### src/rtl/tcm_arb_pkg.sv
// Shared definitions for the TCM arbiter: FSM state encoding and a one-hot helper.
package tcm_arb_pkg;

    localparam int MAX_REQ = 8;

    typedef enum logic [1:0] {
        S_IDLE   = 2'd0,
        S_ACCESS = 2'd1,
        S_WAIT   = 2'd2,
        S_RESP   = 2'd3
    } state_t;

    function automatic logic [MAX_REQ-1:0] onehot(input int unsigned idx);
        return MAX_REQ'(1) << idx;
    endfunction

endpackage

### src/rtl/tcm_arbiter_rr_pick.sv
// Combinational round-robin picker: the first set request after last_i, wrapping around.
module rr_pick #(
    parameter int N_REQ = 2,
    parameter int IDXW  = (N_REQ > 1) ? $clog2(N_REQ) : 1
) (
    input  logic [N_REQ-1:0] req_i,
    input  logic [IDXW-1:0]  last_i,
    output logic [IDXW-1:0]  win_o,
    output logic             valid_o
);

    int unsigned idx;

    always_comb begin
        win_o   = last_i;
        valid_o = 1'b0;
        idx     = 0;
        // Offset N_REQ is last_i itself, so it only wins when it is the sole requester.
        for (int off = 1; off <= N_REQ; off++) begin
            idx = unsigned'((int'(last_i) + off) % N_REQ);
            if (!valid_o && req_i[IDXW'(idx)]) begin
                win_o   = IDXW'(idx);
                valid_o = 1'b1;
            end
        end
    end

endmodule

### src/rtl/tcm_arbiter.sv
// Round-robin arbiter serializing N_REQ masters onto a single TCM port; all outputs are flops.
module tcm_arbiter
    import tcm_arb_pkg::*;
#(
    parameter int DATA_WIDTH = 32,
    parameter int N_ENTRIES  = 1024,
    parameter int ADDRW      = $clog2(N_ENTRIES),
    parameter int N_REQ      = 2
) (
    input  logic                            clk_i,
    input  logic                            rst_i,
    input  logic [N_REQ-1:0]                req_i,
    input  logic [N_REQ-1:0]                we_i,
    input  logic [N_REQ*DATA_WIDTH/8-1:0]   be_i,
    input  logic [N_REQ*ADDRW-1:0]          addr_i,
    input  logic [N_REQ*DATA_WIDTH-1:0]     data_i,
    output logic [N_REQ-1:0]                ready_o,
    output logic [DATA_WIDTH-1:0]           data_o,
    output logic                            sram_en_o,
    output logic                            sram_we_o,
    output logic [DATA_WIDTH/8-1:0]         sram_be_o,
    output logic [ADDRW-1:0]                sram_addr_o,
    output logic [DATA_WIDTH-1:0]           sram_data_o,
    input  logic [DATA_WIDTH-1:0]           sram_data_i,
    input  logic                            sram_ready_i
);

    localparam int BEW  = DATA_WIDTH / 8;
    localparam int IDXW = $clog2(N_REQ);

    if (DATA_WIDTH % 8 != 0) begin : g_bad_width
        $error("DATA_WIDTH must be a multiple of 8");
    end
    if (N_REQ < 2 || N_REQ > MAX_REQ) begin : g_bad_nreq
        $error("N_REQ must be in 2..8");
    end
    if (ADDRW < $clog2(N_ENTRIES)) begin : g_bad_addrw
        $error("ADDRW too narrow for N_ENTRIES");
    end

    logic [BEW-1:0]        be_arr   [N_REQ];
    logic [ADDRW-1:0]      addr_arr [N_REQ];
    logic [DATA_WIDTH-1:0] data_arr [N_REQ];

    for (genvar gi = 0; gi < N_REQ; gi++) begin : g_unpack
        assign be_arr[gi]   = be_i[gi*BEW +: BEW];
        assign addr_arr[gi] = addr_i[gi*ADDRW +: ADDRW];
        assign data_arr[gi] = data_i[gi*DATA_WIDTH +: DATA_WIDTH];
    end

    state_t                state_q;
    logic [IDXW-1:0]       last_q;
    logic [N_REQ-1:0]      ready_q;
    logic [DATA_WIDTH-1:0] data_q;
    logic                  sram_en_q;
    logic                  sram_we_q;
    logic [BEW-1:0]        sram_be_q;
    logic [ADDRW-1:0]      sram_addr_q;
    logic [DATA_WIDTH-1:0] sram_data_q;

    logic [IDXW-1:0]       pick_win;
    logic                  pick_valid;

    rr_pick #(.N_REQ(N_REQ), .IDXW(IDXW)) u_pick (
        .req_i   (req_i),
        .last_i  (last_q),
        .win_o   (pick_win),
        .valid_o (pick_valid)
    );

    // last_q doubles as the current winner: it is updated at grant and held until the response.
    always_ff @(posedge clk_i or posedge rst_i) begin
        if (rst_i) begin
            state_q     <= S_IDLE;
            last_q      <= IDXW'(N_REQ - 1);
            ready_q     <= '0;
            data_q      <= '0;
            sram_en_q   <= 1'b0;
            sram_we_q   <= 1'b0;
            sram_be_q   <= '0;
            sram_addr_q <= '0;
            sram_data_q <= '0;
        end else begin
            case (state_q)
                S_IDLE: begin
                    if (pick_valid) begin
                        last_q      <= pick_win;
                        sram_en_q   <= 1'b1;
                        sram_we_q   <= we_i[pick_win];
                        sram_be_q   <= be_arr[pick_win];
                        sram_addr_q <= addr_arr[pick_win];
                        sram_data_q <= data_arr[pick_win];
                        state_q     <= S_ACCESS;
                    end
                end
                S_ACCESS: begin
                    sram_en_q <= 1'b0;
                    sram_we_q <= 1'b0;
                    state_q   <= S_WAIT;
                end
                S_WAIT: begin
                    if (sram_ready_i) begin
                        data_q  <= sram_data_i;
                        ready_q <= N_REQ'(onehot(32'(last_q)));
                        state_q <= S_RESP;
                    end
                end
                S_RESP: begin
                    ready_q <= '0;
                    state_q <= S_IDLE;
                end
                default: state_q <= S_IDLE;
            endcase
        end
    end

    assign ready_o     = ready_q;
    assign data_o      = data_q;
    assign sram_en_o   = sram_en_q;
    assign sram_we_o   = sram_we_q;
    assign sram_be_o   = sram_be_q;
    assign sram_addr_o = sram_addr_q;
    assign sram_data_o = sram_data_q;

endmodule
### config.mk
export PLATFORM = ihp-sg13g2
export DESIGN_NAME = tcm_arbiter
export DESIGN_NICKNAME = d
export VERILOG_FILES = /design/src/rtl/tcm_arb_pkg.sv /design/src/rtl/tcm_arbiter_rr_pick.sv /design/src/rtl/tcm_arbiter.sv
export SDC_FILE = /design/constraint.sdc
export NUM_CORES = 1
export LEC_CHECK = 0
export BUFFER_PORTS_ARGS = -buffer_cell sg13g2_buf_1
export CORE_ASPECT_RATIO = 2
export CORE_MARGIN = 20
export CORE_UTILIZATION = 25
export DETAILED_ROUTE_END_ITERATION = 10
export PLACE_DENSITY_LB_ADDON = 0.25
export SYNTH_ARGS = -nofsm -noshare
export SYNTH_HDL_FRONTEND = slang
export SYNTH_SLANG_ARGS = --single-unit
### constraint.sdc
create_clock -name clk_i -period 3.29 [get_ports clk_i]
set_input_delay 0.987 -clock clk_i [delete_from_list [all_inputs] [get_ports clk_i]]
set_output_delay 0.987 -clock clk_i [all_outputs]
set_load 0.03 [all_outputs]
### ihp-sg13g2_excerpts/config.mk
# Some lines of ihp-sg13g2/config.mk
# The design's config.mk overrides what is set with ?=.
export DONT_USE_CELLS += \
sg13g2_lgcp_1 \
sg13g2_sighold \
sg13g2_slgcp_1 \
sg13g2_dfrbp_2
export IO_PLACER_V ?= Metal2
export IO_PLACER_H ?= Metal3
export CORE_MARGIN ?= 17.5
export PLACE_DENSITY ?= 0.65
export MIN_ROUTING_LAYER    ?= Metal2
export MAX_ROUTING_LAYER    ?= Metal5
### ihp-sg13g2_excerpts/tech.lef
# Some lines of ihp-sg13g2/lef/sg13g2_tech.lef
LAYER Metal1
  TYPE ROUTING ;
  DIRECTION HORIZONTAL ;
  PITCH 0.42 ;
  WIDTH 0.16 ;
END Metal1
LAYER Metal2
  TYPE ROUTING ;
  DIRECTION VERTICAL ;
  PITCH 0.48 ;
  WIDTH 0.20 ;
END Metal2
LAYER Metal3
  TYPE ROUTING ;
  DIRECTION HORIZONTAL ;
  PITCH 0.42 ;
  WIDTH 0.20 ;
END Metal3
LAYER Metal4
  TYPE ROUTING ;
  DIRECTION VERTICAL ;
  PITCH 0.48 ;
  WIDTH 0.20 ;
END Metal4
LAYER Metal5
  TYPE ROUTING ;
  DIRECTION HORIZONTAL ;
  PITCH 0.42 ;
  WIDTH 0.20 ;
END Metal5
# Some lines of ihp-sg13g2/lef/sg13g2_stdcell.lef
SITE CoreSite
  CLASS CORE ;
  SIZE 0.48 BY 3.78 ;
END CoreSite
### ihp-sg13g2_excerpts/setRC.tcl
# Some lines of ihp-sg13g2/setRC.tcl
# Resistance in kohm and capacitance in pF, per um of wire. Final timing uses extracted values instead.
set_layer_rc -layer Metal2 -resistance 2.53519E-03 -capacitance 1.69121E-04
set_layer_rc -layer Metal3 -resistance 1.54329E-03 -capacitance 1.82832E-04
set_layer_rc -layer Metal4 -resistance 6.31424E-04 -capacitance 1.66454E-04
set_layer_rc -layer Metal5 -resistance 6.84051E-04 -capacitance 8.57431E-05
set_wire_rc -signal -resistance 2.07259E-03 -capacitance 1.73072E-04
set_wire_rc -clock -resistance 2.48603E-03 -capacitance 1.44812E-04
### ihp-sg13g2_excerpts/cells.lib
/* An excerpt, not the whole library; the values are those that the flow read. Cells: for some kinds
   of gate, the type with the most total area after synthesis of the first run. It also covers part
   of the worst setup path after layout of the first run. Delay tables are given for some arcs of
   that path, cut to the rows and columns near its slews and loads. Where several tables fit an
   arc's edges, the slowest sets its delay; tables that set no delay on this path are left out. The
   other tables are samples, cut to their first index points. Other cells, attributes and tables are
   omitted. */
/* ihp-sg13g2/lib/sg13g2_stdcell_typ_1p20V_25C.lib */
library (sg13g2_stdcell_typ_1p20V_25C) {
  delay_model : table_lookup;
  capacitive_load_unit (1,pf);
  leakage_power_unit : "1pW";
  time_unit : "1ns";
  voltage_unit : "1V";
  nom_temperature : 25;
  nom_voltage : 1.2;
  operating_conditions (sg13g2_stdcell_typ_1p20V_25C) {
    process : 1;
    temperature : 25;
    voltage : 1.2;
  }
  power_lut_template (POWER_7x7ds1) {
    variable_1 : input_transition_time;
    variable_2 : total_output_net_capacitance;
  }
  lu_table_template (TIMING_DELAY_7x7ds1) {
    variable_1 : input_net_transition;
    variable_2 : total_output_net_capacitance;
  }
  power_lut_template (passive_POWER_7x1ds1) {
    variable_1 : input_transition_time;
  }
  cell (sg13g2_buf_1) {
    area : 7.2576;
    pin (X) {
      direction : "output";
      function : "A";
      max_capacitance : 0.3;
      timing () {
        related_pin : "A";
        timing_sense : positive_unate;
        timing_type : combinational;
        cell_rise (TIMING_DELAY_7x7ds1) {
          index_1 ("0.0966, 0.174, 0.3294, 0.6408, 1.263");
          index_2 ("0.0234, 0.039, 0.0648");
          values ( \
            "0.149228, 0.192875, 0.26469", \
            "0.170779, 0.214343, 0.286279", \
            "0.202704, 0.246186, 0.317797", \
            "0.249008, 0.292117, 0.363637", \
            "0.315172, 0.358203, 0.429152" \
          );
        }
        cell_fall (TIMING_DELAY_7x7ds1) {
          index_1 ("0.0186, 0.0966");
          index_2 ("0.001, 0.0234, 0.039");
          values ( \
            "0.0526983, 0.107891, 0.142774", \
            "0.0854813, 0.142136, 0.177085" \
          );
        }
      }
    }
    pin (A) {
      direction : "input";
      capacitance : 0.00226339;
    }
  }
  cell (sg13g2_dfrbpq_1) {
    area : 48.9888;
    cell_leakage_power : 510.516;
    pin (Q) {
      direction : "output";
      function : "IQ";
      max_capacitance : 0.3;
    }
    pin (CLK) {
      direction : "input";
      capacitance : 0.00276968;
      internal_power () {
        rise_power (passive_POWER_7x1ds1) {
          index_1 ("0.0186, 0.0966, 0.174");
          values ( \
            "0.0110468, 0.0106605, 0.0106869" \
          );
        }
      }
    }
    pin (D) {
      direction : "input";
      capacitance : 0.00141962;
    }
    pin (RESET_B) {
      direction : "input";
      capacitance : 0.00508666;
    }
    ff (IQ,IQN) {
      clear : "RESET_B'";
      clocked_on : "CLK";
      next_state : "D";
    }
  }
  cell (sg13g2_mux2_1) {
    area : 18.144;
    cell_leakage_power : 246.339;
    pin (X) {
      direction : "output";
      function : "(!S*A0)+(S*A1)";
      max_capacitance : 0.3;
      timing () {
        related_pin : "A0";
        timing_sense : positive_unate;
        timing_type : combinational;
        cell_fall (TIMING_DELAY_7x7ds1) {
          index_1 ("0.0186, 0.0966");
          index_2 ("0.001, 0.0234");
          values ( \
            "0.0971854, 0.171616", \
            "0.128783, 0.204304" \
          );
        }
      }
      timing () {
        related_pin : "S";
        timing_sense : negative_unate;
        timing_type : combinational;
        when : "(A0 * !A1)";
        cell_fall (TIMING_DELAY_7x7ds1) {
          index_1 ("0.0966, 0.174, 0.3294");
          index_2 ("0.001, 0.0234, 0.039");
          values ( \
            "0.171992, 0.237997, 0.274246", \
            "0.193266, 0.259153, 0.295551", \
            "0.223782, 0.289763, 0.326061" \
          );
        }
      }
      internal_power () {
        related_pin : "S";
        rise_power (POWER_7x7ds1) {
          index_1 ("0.0186, 0.0966, 0.174");
          index_2 ("0.001, 0.0234");
          values ( \
            "0.00907677, 0.00945737", \
            "0.00898543, 0.00934673", \
            "0.00895423, 0.00924473" \
          );
        }
      }
    }
    pin (A0) {
      direction : "input";
      capacitance : 0.00278055;
    }
    pin (A1) {
      direction : "input";
      capacitance : 0.00288461;
    }
    pin (S) {
      direction : "input";
      capacitance : 0.00505031;
    }
  }
  cell (sg13g2_o21ai_1) {
    area : 9.072;
    cell_leakage_power : 126.64;
    pin (Y) {
      direction : "output";
      function : "!((A1+A2)*B1)";
      max_capacitance : 0.3;
      timing () {
        related_pin : "A1";
        timing_sense : negative_unate;
        timing_type : combinational;
        cell_rise (TIMING_DELAY_7x7ds1) {
          index_1 ("0.0186, 0.0966, 0.174");
          index_2 ("0.0234, 0.039, 0.0648");
          values ( \
            "0.223627, 0.330984, 0.508018", \
            "0.256032, 0.363672, 0.540956", \
            "0.283765, 0.391799, 0.569293" \
          );
        }
      }
    }
    pin (A1) {
      direction : "input";
      capacitance : 0.00337155;
    }
    pin (A2) {
      direction : "input";
      capacitance : 0.0033406;
    }
    pin (B1) {
      direction : "input";
      capacitance : 0.00320963;
    }
  }
}
=== Word level (Yosys, flattened, before mapping) ===
Cells that the tools add are included.

* Word-level logic and storage cells: 60
* Register bits: 85
* Input port bits: 131
* Output and inout port bits: 82

* Bitwise logic cells: 1
* Shift-type cells: 1
* $lt $le $gt $ge: 4
* Reductions and logical operators: 10
* Add/sub/neg operators: 2
* Muxes and demuxes: 28
* Eq/ne operators: 5

{| class="wikitable"
|+ Operators with widths
! kind !! number
|-
| 2-to-1 mux 32 bit || 3
|-
| 2-to-1 mux 10 bit || 3
|-
| 2-to-1 mux 1 bit || 12
|-
| 2-to-1 mux 4 bit || 3
|-
| AND reduction 2 bit || 5
|-
| case mux 2 bit (4 select lines) || 1
|-
| less-than comparator 1 x 2 -> 1 bit, second input constant || 3
|-
| 2-to-1 mux 2 bit || 3
|-
| == test 2 bit, second input constant || 2
|-
| inequality test 2 bit, second input constant || 2
|-
| case mux 1 bit (2 select lines) || 2
|-
| case mux 2 bit (2 select lines) || 1
|-
| nonzero test 2 bit || 2
|-
| adder 1 bit, second input constant || 2
|-
| == test 2 x 1 -> 1 bit, second input constant || 1
|-
| greater-or-equal comparator 2 bit, second input constant || 1
|-
| zero test 2 bit || 1
|-
| NOT 1 -> 2 bit || 1
|-
| left shift 1 x 1 -> 2 bit, first input constant || 1
|-
| logical AND 1 bit || 1
|-
| zero test 1 bit || 1
|}

=== Longest topological paths before layout ===
Gate-level depths: netlist of the first run.

* Depth after elaboration: 11
* Mapped depth: 6

=== Hierarchy ===
A second synthesis of the first run with hierarchy kept.

* Cell total of the unflattened synthesis: 253
* Area total of the unflattened synthesis: 7065.2 µm²

{| class="wikitable"
|+ By module, submodules not included
! module !! instances !! area an instance (µm²) !! cells each !! seq. area each (µm²)
|-
| tcm_arbiter || 1 || 7032.6 || 250 || 4164.0
|-
| rr_pick || 1 || 32.7 || 3 || 0.0
|}

=== Worst setup path before layout of the first run ===
No wires, ideal clock.

* Path kind: input to register
* Start: input req_i[0]
* End: register sram_data_q[10] (netlist: sram_data_o[10])
* Required time: 3.168 ns
* Path slack: 1.509 ns
* Setup time: 0.122 ns
* Data arrival time: 1.659 ns
* Path buffers: 2
* Cell stages on the path: 5
* Cell sequence: o21ai_1 buf_2 buf_8 mux2_1 mux2_1

* Cells in the longest elaborated chain, start to end: 10
* Elaborated cells on any way between the ends: 15
* Those cells by class: mux: 11; bitwise: 1; reduce/logical: 3

{| class="wikitable"
|+ RTL lines
! element !! line !! RTL
|-
| start: declaration || tcm_arbiter.sv:12 || <nowiki>input logic [N_REQ-1:0] req_i,</nowiki>
|-
| 2-to-1 mux 1 bit (not written as such) (2 in a row) || tcm_arbiter_rr_pick.sv:21 || <nowiki>if (!valid_o && req_i[IDXW'(idx)]) begin</nowiki>
|-
| 2-to-1 mux 1 bit || tcm_arbiter_rr_pick.sv:21 ||
|-
| zero test 1 bit || tcm_arbiter_rr_pick.sv:21 ||
|-
| logical AND 1 bit || tcm_arbiter_rr_pick.sv:21 ||
|-
| 2-to-1 mux 1 bit || tcm_arbiter_rr_pick.sv:21 ||
|-
| NOT 1 -> 2 bit (not written as such) || tcm_arbiter.sv:92 || <nowiki>sram_data_q <= data_arr[pick_win];</nowiki>
|-
| 2-to-1 mux 32 bit (not written as such) (3 in a row) || tcm_arbiter.sv:92 ||
|-
| end signal: assignment || tcm_arbiter.sv:92 ||
|-
| end: declaration || tcm_arbiter.sv:59 || <nowiki>logic [DATA_WIDTH-1:0] sram_data_q;</nowiki>
|}

Several ways; a longest one is shown, not always the timed one. The select of a mux whose other input is x is not followed.
A chain may end at the register's enable or synchronous reset.

=== Final worst setup path of the first run ===
* Start: input req_i[0]
* End: register sram_data_q[24] (netlist: sram_data_o[24])

The elaborated chain is that of the path after synthesis.

=== Use of the excerpt's cells after synthesis of the first run ===
{| class="wikitable"
|+ Cells by type
! library cell !! number !! total area (µm²)
|-
| dfrbpq_1 || 85 || 4164.0
|-
| mux2_1 || 125 || 2268.0
|-
| o21ai_1 || 8 || 72.6
|-
| buf_1 || 9 || 65.3
|-
| other types (10) || 24 || 223.1
|-
| all cells || 251 || 6793.1
|}

=== Slew, load and delay along the final worst setup path of the first run ===
Extracted parasitics: loads include the wires, and delays are computed at the effective capacitance, not at the whole load.

* Path kind: input to register
* Input arrival: 0.9870 ns

{| class="wikitable"
|+ Arcs
! library cell !! pins !! edge in and out !! wire delay to the input (ns) !! input transition (ns) !! fanout !! load capacitance (pF) !! arc delay (ns) !! output arrival (ns)
|-
| buf_1 || A -> X || fall -> fall || 0.0000 || 0.0001 || 3 || 0.0130 || 0.0742 || 1.0613
|-
| o21ai_1 || A1 -> Y || fall -> rise || 0.0001 || 0.0482 || 6 || 0.0331 || 0.3024 || 1.3637
|-
| buf_1 || A -> X || rise -> rise || 0.0011 || 0.3483 || 5 || 0.0320 || 0.2293 || 1.5941
|-
| buf_1 || A -> X || rise -> rise || 0.0006 || 0.1379 || 8 || 0.0498 || 0.2340 || 1.8287
|-
| mux2_1 || S -> X || rise -> fall || 0.0003 || 0.2076 || 1 || 0.0036 || 0.2075 || 2.0365
|-
| mux2_1 || A0 -> X || fall -> fall || 0.0000 || 0.0363 || 1 || 0.0048 || 0.1169 || 2.1535
|}

* Data arrival time: 2.1535 ns
* Required time: 3.4671 ns
* Path slack: 1.3135 ns

==> results of run 1 <==
area by class of cell:
cell class                      count  area (sq um)
Timing Repair Buffer              249          1830
Fill cell                        1671         17100
Clock inverter                     11          59.9
Inverter                            5          27.2
Clock buffer                       17           749
Multi-Input combinational cell    146          2450
Sequential cell                    85          4160
Yosys cell counts:
cell	instances	area, sq um
nor2_1	3	21.8
a21oi_1	1	9.07
o21ai_1	8	72.6
nor3_1	1	9.07
mux2_1	125	2270
buf_2	4	36.3
nand2_1	4	29.0
dfrbpq_1	85	4160
buf_1	9	65.3
a22oi_1	1	10.8
buf_8	2	47.2
nand2b_1	2	18.1
xor2_1	1	14.5
inv_1	5	27.2
where the power goes:
part	internal, mW	switching [mW]	total (mW)
Combinational	0.729	0.910	1.64
Clock	0.737	0.344	1.08
Sequential	2.12	0.162	2.28
metrics by stage:
stage                     util (%)  cell area (sq um)  power, mW  setup slack [ps]  std cells
after floorplan                  -               6790       3.48               624        251
after global routing          35.2               9280       5.27              1160        513
after global placement        32.2               8470       3.97              1010        485
after CTS                     35.2               9280       5.09              1250        513
after detailed placement      32.2               8470       3.98               927        485
final                         35.2               9280       5.00              1310        513
layer usage:
metal   vias up  wire length [um]  GRT usage, %  share of wire [%]
Metal4        0                21             0               0.13
Metal3        6              8360          9.16                 51
Metal5        -                 0             0                  0
Metal2     1193              8150          12.4                 49
Metal1     1474                 -             -                  -
critical path: stages:
cell and delay, ps:
buf_1 70, o21ai_1 300, buf_1 230, buf_1 230, mux2_1 210, mux2_1 120
cell families (layout without fill, tap and decap cells):
logic type,after synthesis,count (layout)
mux,125,125
flops,85,85
buf+inv,20,282
compound gates,10,10
simple gates,10,10
xor+xnor,1,1
worst min-delay path by stage:
stage / from / endpoint / cells past startpoint
finish: ready_o[0] / ready_o[0] / 2
global route: data_o[30] / data_o[30] / 1
floorplan: last_q / last_q / 2
detailed placement: sram_we_o / sram_we_o / 2
CTS: sram_we_o / sram_we_o / 2
global placement: sram_we_o / sram_we_o / 2
sequential cells by signal, indices dropped and copies added (netlist names), 2 cells and up:
signal,flops
data_o,32
sram_data_o,32
sram_addr_o,10
sram_be_o,4
ready_o,2
state_q,2
==> metrics.csv, run 1 <==
metric,value,unit
"most common cell after layout, fill and taps aside",buf_1,
Syn Area/Cell,27.1,sq um
All-Layer GR Usage,5.31,%
"flops & latches, synth",85,
P&R area growth vs syn,36.6,%
Hold Worst Slack,299,ps
max-cap violation count,0,
share of cells above drive strength 1,3.90,%
wire length per cell,32.2,um
critical path capture point,sram_data_o[24],
num tapcells,0,
row count,60,
nets@finish,635,
Hold WC Path Type,reg -> reg,
n_diodes,0,
max-slew violations,0,
critical path launch point,req_i[0],
Least-Margin Pin Slew,439,ps
Pwr per Cell Area,539,mW/mm^2
RR Endpoint,sram_data_o[24],
die width,157,um
largest family of logic cells by synthesized area,multiplexers,
# resized after CTS,0,
"Req. time, crit path",3470,ps
failing checks,max-fanout violations,
R2R Path Start,last_q,
Initial Utilization,25.8,%
Max Fanout on Critical Path,8,
crit path kind,in -> reg,
Worst-path clk slew,30,ps
highest-count cells in the layout ignoring fill and taps,"buf_1, mux2_1, dfrbpq_1",
Netlist cell types,14,
IO buf count,212,
post-synthesis sequential area ratio,61.3,%
r2r worst-path depth,5,
Worst EP arrival,2150,ps
worst reg2reg setup slack,1850,ps
gpl congestion,0.597,
CTS tree,built,
leakage,1130,nW
total negative slack,0,ps
simple-gate portion of the synthesized area,1.15,%
1st-iter DRT viols,67,
DIE HEIGHT,273,um
slew margin rel.,82.5,%
Post-Syn Area,0.00679,sq mm
largest net degree at the start of global routing,17,
CP Launch Type,primary input,
Final setup viols,0,
core area,0.0263,sq mm
Max Clock Freq,506,MHz
initial antenna violation count,0,
max-fanout violation count,1,
Clock Root Buffer,buf_8,
RSZ-0062 raised after global routing,false,
final wirelength,16500,um
hold_buf cts,0,
Detailed Place HPWL,13800,um
Final ANT Viol Nets,0,
Detailed Routing Iterations Pass 1,4,
CP endpoint kind,flip-flop,
Peak VDD IR,5.03,mV
period utilization,60.1,%
H-tree levels,4,
remaining global-route overflow,0,
Vias,2673,
first-pass GRT wire length,24000,um
post-route minimum period,1980,ps
# clock sinks,85,
clock skew,5.92,ps
Post-CTS Setup Inserts,0,
TritonCTS Buffers,17,
Avg Vias per Cell,5.21,
syn nets,382,
Synth warnings,1,
multiplexer share of the synthesized area,33.4,%
Clock Tree Buf Depth,2,
XOR/XNOR Fraction of Synth Area,0.214,%
latest clock arrival within the worst-skew pair,290,ps
final hold viol count,0,
vias in the first global route,3052,
status,finished with violations,
num ports,213,
Post-Syn Instances,251,
die area,0.0428,sq mm
Compound-Gate Fraction of Synth Area,1.36,%
DRC Markers,0,
Note: power is estimated with default switching activity, not from simulation.
==> inputs of run 2 (changes only) <==
--- a/config.mk
+++ b/config.mk
@@ -5,6 +5,7 @@
 export SDC_FILE = /design/constraint.sdc
 export NUM_CORES = 1
 export LEC_CHECK = 0
+export ABC_AREA = 1
 export BUFFER_PORTS_ARGS = -buffer_cell sg13g2_buf_1
 export CORE_ASPECT_RATIO = 2
 export CORE_MARGIN = 20
==> constraint.sdc (replaced) <==
create_clock -name clk_i -period 1.9 [get_ports clk_i]
set_input_delay 0.57 -clock clk_i [delete_from_list [all_inputs] [get_ports clk_i]]
set_output_delay 0.57 -clock clk_i [all_outputs]
set_load 0.03 [all_outputs]
==> run 2 against run 1 <==
The flow still finishes with violations (max-fanout violations). Die area grew 12%. Setup slack got worse by 640 ps. Critical path type is now reg -> out. Cell count up 52%. Synthesized cell count rose by 99%. Register-to-register slack worse by 1100 ps. Highest routed layer unchanged. Power up 73%. First-iteration DRC count up 120%. Clock-buffer cell count did not move. Non-clock buffer count up 31.
==> metrics.csv, run 2 <==
metric,value,unit,change
slew margin rel.,91.1,%,was 82.5%
status,finished with violations,,unchanged
Clock Root Buffer,buf_8,,unchanged
failing checks,max-fanout violations,,unchanged
main area contributors after synthesis,"dfrbpq_1, nand2_1, nand3_1",,"was dfrbpq_1, mux2_1, o21ai_1"
vias in the first global route,4041,,"was 3,052"
Yosys top cell area share,53.2,%,was 61.3%
CP Buf/Inv Count,1,,was 3
DRC Markers,0,,unchanged
row count,65,,was 60
die area,0.0479,sq mm,was 0.0428 sq mm
Worst EP arrival,660,ps,was 2150 ps
# resized after CTS,0,,unchanged
hold depth,2,,unchanged
Max Fanout on Critical Path,2,,was 8
Synth Flop Type,dfrbpq_1,,unchanged
All-Layer GR Usage,5.81,%,was 5.31%
CP endpoint kind,output pin,,was flip-flop
nets@finish,900,,was 635
Detailed Routing Iterations Pass 1,5,,was 4
"flops & latches, synth",85,,unchanged
total negative slack,0,ps,unchanged
final hold viol count,0,,unchanged
Post-Syn Area,0.00783,sq mm,was 0.00679 sq mm
TritonCTS Buffers,17,,unchanged
DIE HEIGHT,290,um,was 273 um
leakage,1310,nW,was 1130 nW
gpl congestion,0.562,,was 0.597
Post-CTS Setup Inserts,0,,unchanged
Total Power,8.67,mW,was 5.00 mW
crit path kind,reg -> out,,was in -> reg
CTS tree,built,,unchanged
Final setup viols,0,,unchanged
initial antenna violation count,0,,unchanged
Synth warnings,1,,unchanged
wire length per cell,26.5,um,was 32.2 um
largest area contributor in the netlist,dfrbpq_1,,unchanged
Detailed Place HPWL,17200,um,"was 13,800 um"
hold_buf cts,0,,unchanged
Clock Tree Buf Depth,2,,unchanged
r2r worst-path depth,6,,was 5
max-cap violation count,0,,unchanged
first-pass GRT wire length,30200,um,"was 24,000 um"
final wirelength,20600,um,"was 16,500 um"
Least-Margin Pin Slew,223,ps,was 439 ps
IO buf count,212,,unchanged
period utilization,64.8,%,
Final ANT Viol Nets,0,,unchanged
CP Launch Type,flip-flop,,was primary input
# clock sinks,85,,unchanged
Post-Syn Instances,500,,was 251
Vias,3801,,"was 2,673"
core area,0.0307,sq mm,was 0.0263 sq mm
post-route minimum period,1230,ps,
Netlist cell types,18,,was 14
latest clock arrival within the worst-skew pair,290,ps,about the same
syn nets,631,,was 382
clock skew,7.39,ps,was 5.92 ps
Pwr per Cell Area,847,mW/mm^2,was 539 mW/mm^2
Worst-path clk slew,30,ps,about the same
"most common cell after layout, fill and taps aside",buf_1,,unchanged
Avg Vias per Cell,4.89,,was 5.21
RSZ-0062 raised after global routing,false,,unchanged
crit-path leading delay family,flip-flops,,was buffers and inverters
"Critical Path, Cell by Cell",buf_1,,"was buf_1, o21ai_1, buf_1, buf_1, mux2_1, mux2_1"
slowest cell on the critical path,dfrbpq_1,,was o21ai_1
H-tree levels,4,,unchanged
Worst path depth,1,,was 6
1st-iter DRT viols,147,,was 67
Max Clock Freq,812,MHz,
R2R Path Start,state_q[0],,was last_q
n_diodes,0,,unchanged
highest-count cells in the layout ignoring fill and taps,"buf_1, nand2_1, inv_1",,"was buf_1, mux2_1, dfrbpq_1"
die width,165,um,was 157 um
post-synthesis sequential area ratio,53.2,%,was 61.3%
Syn Area/Cell,15.7,sq um,was 27.1 sq um
max incr delay on CP,200,ps,was 300 ps
critical path launch point,sram_data_o[20],,was req_i[0]
num ports,213,,unchanged
remaining global-route overflow,0,,unchanged
Synth top cells by count,"nand2_1, inv_1, nand3_1, dfrbpq_1, mux2_1",,"was mux2_1, dfrbpq_1, buf_1, o21ai_1, inv_1"
most frequent cell after synthesis,nand2_1,,was mux2_1
Initial Utilization,25.5,%,was 25.8%
max-fanout violation count,1,,unchanged
share of cells above drive strength 1,4.88,%,was 3.90%
max-slew violations,0,,unchanged
num tapcells,0,,unchanged
hold path start,sram_data_o[13],,was ready_o[0]
Hold WC Path Type,reg -> reg,,unchanged
largest net degree at the start of global routing,17,,unchanged
Peak VDD IR,11.7,mV,was 5.03 mV
"Req. time, crit path",1330,ps,was 3470 ps
P&R area growth vs syn,30.9,%,was 36.6%
## run 2: changes by cell type in the layout (fill, tap and decap cells not counted), sizes merged, moves of 4 or more
cell and change:
buf +31, o21ai -4, mux2 -93, nand2 +142
inv +95, nand3 +95
## run 2: cell type report
type / count / area, sq um
fill: 2108 / 20400
sequential: 85 / 4160
multi-input combinational: 285 / 2630
timing repair buffer: 280 / 2090
clock buffer: 17 / 749
inverter: 100 / 553
clock inverter: 11 / 59.9
## run 2: final timing paths
check / endpoint / slack, ps
max: sram_data_o[20] / 670
min in group asynchronous: data_o[27] / 550
min: sram_data_o[13] / 290
min reg2reg: sram_data_o[13] / 290
max reg2reg: sram_be_o[2] / 780
max in group asynchronous: data_o[16] / 950
## run 2: report_power, final
part / internal [mW] / switching, mW / total (mW)
Sequential: 3.66 / 0.284 / 3.95
Clock: 1.28 / 0.596 / 1.87
Combinational: 0.994 / 1.86 / 2.85
Total: 5.93 / 2.74 / 8.67
## run 2: metrics by stage
step	setup WS, ps	hold slack [ps]	utilization, %	instances	area (sq um)
after floorplan	381	288	-	500	7830
after global placement	356	281	30.8	750	9430
after detailed placement	368	283	30.8	750	9430
after CTS	624	292	33.4	778	10200
after global routing	592	307	33.4	778	10200
final	669	288	33.4	778	10200
## run 2: per-layer routing
metal	global-route usage, %	wire (um)	up-vias
Metal4	0	180	0
Metal5	0	0	-
Metal1	-	-	2147
Metal3	9.04	9230	37
Metal2	14.7	11200	1617
## run 2: cell families after synthesis
kind of cell	count (synthesis)	synth area share [%]
compound gates	6	0.696
xor+xnor	1	0.185
buf+inv	130	13.2
flops	85	53.2
mux	32	7.42
simple gates	246	25.3
==> inputs of run 3 (changes only) <==
==> constraint.sdc (replaced) <==
create_clock -name clk_i -period 1.08 [get_ports clk_i]
set_input_delay 0.324 -clock clk_i [delete_from_list [all_inputs] [get_ports clk_i]]
set_output_delay 0.324 -clock clk_i [all_outputs]
set_load 0.03 [all_outputs]
==> run 3 against run 2 <==
The run still ends with max-fanout violations unresolved. Power is 82% higher. Highest routed layer unchanged. Hold slack worse by 78 ps. Die area stayed put. Register-to-register slack worse by 660 ps. Cell count is 1.3% higher. Sequential power is 75% higher. Utilization is 1.5 points higher.
==> metrics.csv, run 3 (same netlist as run 2, synthesis figures left out) <==
metric,value,unit,change
IO buf count,212,,unchanged
row count,65,,unchanged
fin area,0.0107,sq mm,was 0.0102 sq mm
largest net degree at the start of global routing,17,,unchanged
Max Clock Freq,1020,MHz,
H-tree levels,4,,unchanged
Least-Margin Pin Slew,178,ps,was 223 ps
Initial Utilization,25.5,%,unchanged
hold depth,2,,unchanged
RSZ-0062 raised after global routing,false,,unchanged
worst reg2reg setup slack,120,ps,was 780 ps
Metal4 WL,46,um,was 180 um
n_diodes,0,,unchanged
clock skew,4.42,ps,was 7.39 ps
highest-count cells in the layout ignoring fill and taps,"buf_1, nand2_1, inv_1",,unchanged
vias in the first global route,4159,,"was 4,041"
R2R Path Start,state_q[0],,unchanged
max incr delay on CP,190,ps,was 200 ps
Avg Vias per Cell,4.84,,was 4.89
total negative slack,0,ps,unchanged
final hold viol count,0,,unchanged
Detailed Routing Iterations Pass 1,4,,was 5
uppermost layer routed,Metal4,,unchanged
slowest cell on the critical path,dfrbpq_1,,unchanged
All-Layer GR Usage,5.86,%,was 5.81%
placed cell area,0.00988,sq mm,was 0.00943 sq mm
die area,0.0479,sq mm,unchanged
Detailed Place HPWL,17300,um,"was 17,200 um"
P&R area growth vs syn,36.7,%,was 30.9%
Pwr per Cell Area,1480,mW/mm^2,was 847 mW/mm^2
max-cap violation count,0,,unchanged
"Critical Path, Cell by Cell",buf_1,,unchanged
Final ANT Viol Nets,0,,unchanged
post-route minimum period,980,ps,
Peak VDD IR,13.7,mV,was 11.7 mV
remaining global-route overflow,0,,unchanged
period utilization,90.7,%,
crit-path leading delay family,flip-flops,,unchanged
CP Launch Type,flip-flop,,unchanged
gpl congestion,0.568,,was 0.562
status,finished with violations,,unchanged
latest clock arrival within the worst-skew pair,300,ps,was 290 ps
"most common cell after layout, fill and taps aside",buf_1,,unchanged
Max Fanout on Critical Path,2,,unchanged
Clock Root Buffer,buf_8,,unchanged
num tapcells,0,,unchanged
share of cells above drive strength 1,10.2,%,was 4.88%
DIE HEIGHT,290,um,unchanged
Post-CTS Setup Inserts,0,,unchanged
r2r worst-path depth,7,,was 6
Metal3 routed wirelength,9530,um,was 9230 um
first-pass GRT wire length,30000,um,"was 30,200 um"
slew margin rel.,92.9,%,was 91.1%
core area,0.0307,sq mm,unchanged
wire length per cell,26.1,um,was 26.5 um
# clock sinks,85,,unchanged
max-slew violations,0,,unchanged
Hold EP,data_o[31],,was sram_data_o[13]
CP endpoint kind,output pin,,unchanged
TritonCTS Buffers,17,,unchanged
Vias,3816,,"was 3,801"
"Req. time, crit path",760,ps,was 1330 ps
nets@finish,910,,was 900
Worst EP arrival,660,ps,about the same
final wirelength,20600,um,about the same
1st-iter DRT viols,135,,was 147
Worst-path clk slew,30,ps,about the same
Metal2 wire length,11000,um,"was 11,200 um"
DRC Markers,0,,unchanged
crit path kind,reg -> out,,unchanged
num ports,213,,unchanged
max-fanout violation count,1,,unchanged
FILL cells,2073,,"was 2,108"
leakage,1300,nW,was 1310 nW
Final setup viols,0,,unchanged
initial antenna violation count,0,,unchanged
failing checks,max-fanout violations,,unchanged
RR Endpoint,sram_be_o[0],,was sram_be_o[2]
Hold WC Path Type,in -> reg,,was reg -> reg
die width,165,um,unchanged
CTS tree,built,,unchanged
Clock Tree Buf Depth,2,,unchanged
CP Buf/Inv Count,1,,unchanged
hold path start,sram_data_i[31],,was sram_data_o[13]
==> run 3: area by class of cell <==
type | instances | area, sq um | area share, %
sequential | 85 | 4170 | 39.0
clock buffer | 17 | 749 | 7.00
inverter | 100 | 557 | 5.21
clock inverter | 11 | 59.9 | 0.560
timing repair buffer | 290 | 2540 | 23.7
multi-input combinational | 285 | 2630 | 24.6
==> run 3: how the worst max path moves through the flow <==
stage                         start              end  slack [ps]  depth (start not counted)
finish                    sram_we_o        sram_we_o         100                          1
global route             state_q[0]   sram_addr_o[3]          20                          7
CTS                 sram_data_o[16]  sram_data_o[16]          40                          1
detailed placement         req_i[1]  sram_data_o[22]         -60                          8
global placement           req_i[0]  sram_data_o[22]         -60                          8
floorplan                  req_i[0]  sram_data_o[10]         170                          8
==> run 3: what timing repair did <==
item | in CTS | in global routing
resized for setup | 0 | 3
endpoints found under the setup margin | 0 | 3
hold buffers | 0 | 0
==> run 3: stage by stage <==
stage / hold slack [ps] / std cells / power [mW] / worst slack, ps / utilization (%)
floorplan: 288 / 500 / 10.6 / 175 / -
global placement: 281 / 760 / 12.7 / -56.8 / 32.2
detailed placement: 282 / 760 / 12.7 / -61.8 / 32.2
CTS: 176 / 788 / 16.1 / 41.8 / 34.9
global route: 166 / 788 / 16.7 / 18.5 / 34.9
finish: 210 / 788 / 15.8 / 100 / 34.9
==> run 3: metal layers <==
metal   vias to the layer above  track usage [%]
Metal1                     2164                -
Metal2                     1637             14.7
Metal3                       15             9.23
Metal4                        0                0
Metal5                        -                0
==> run 3: report_power, final <==
part	switching (mW)	internal, mW
sequential	0.468	6.45
clock	1.07	2.25
combinational	3.36	2.21
total	4.90	10.9
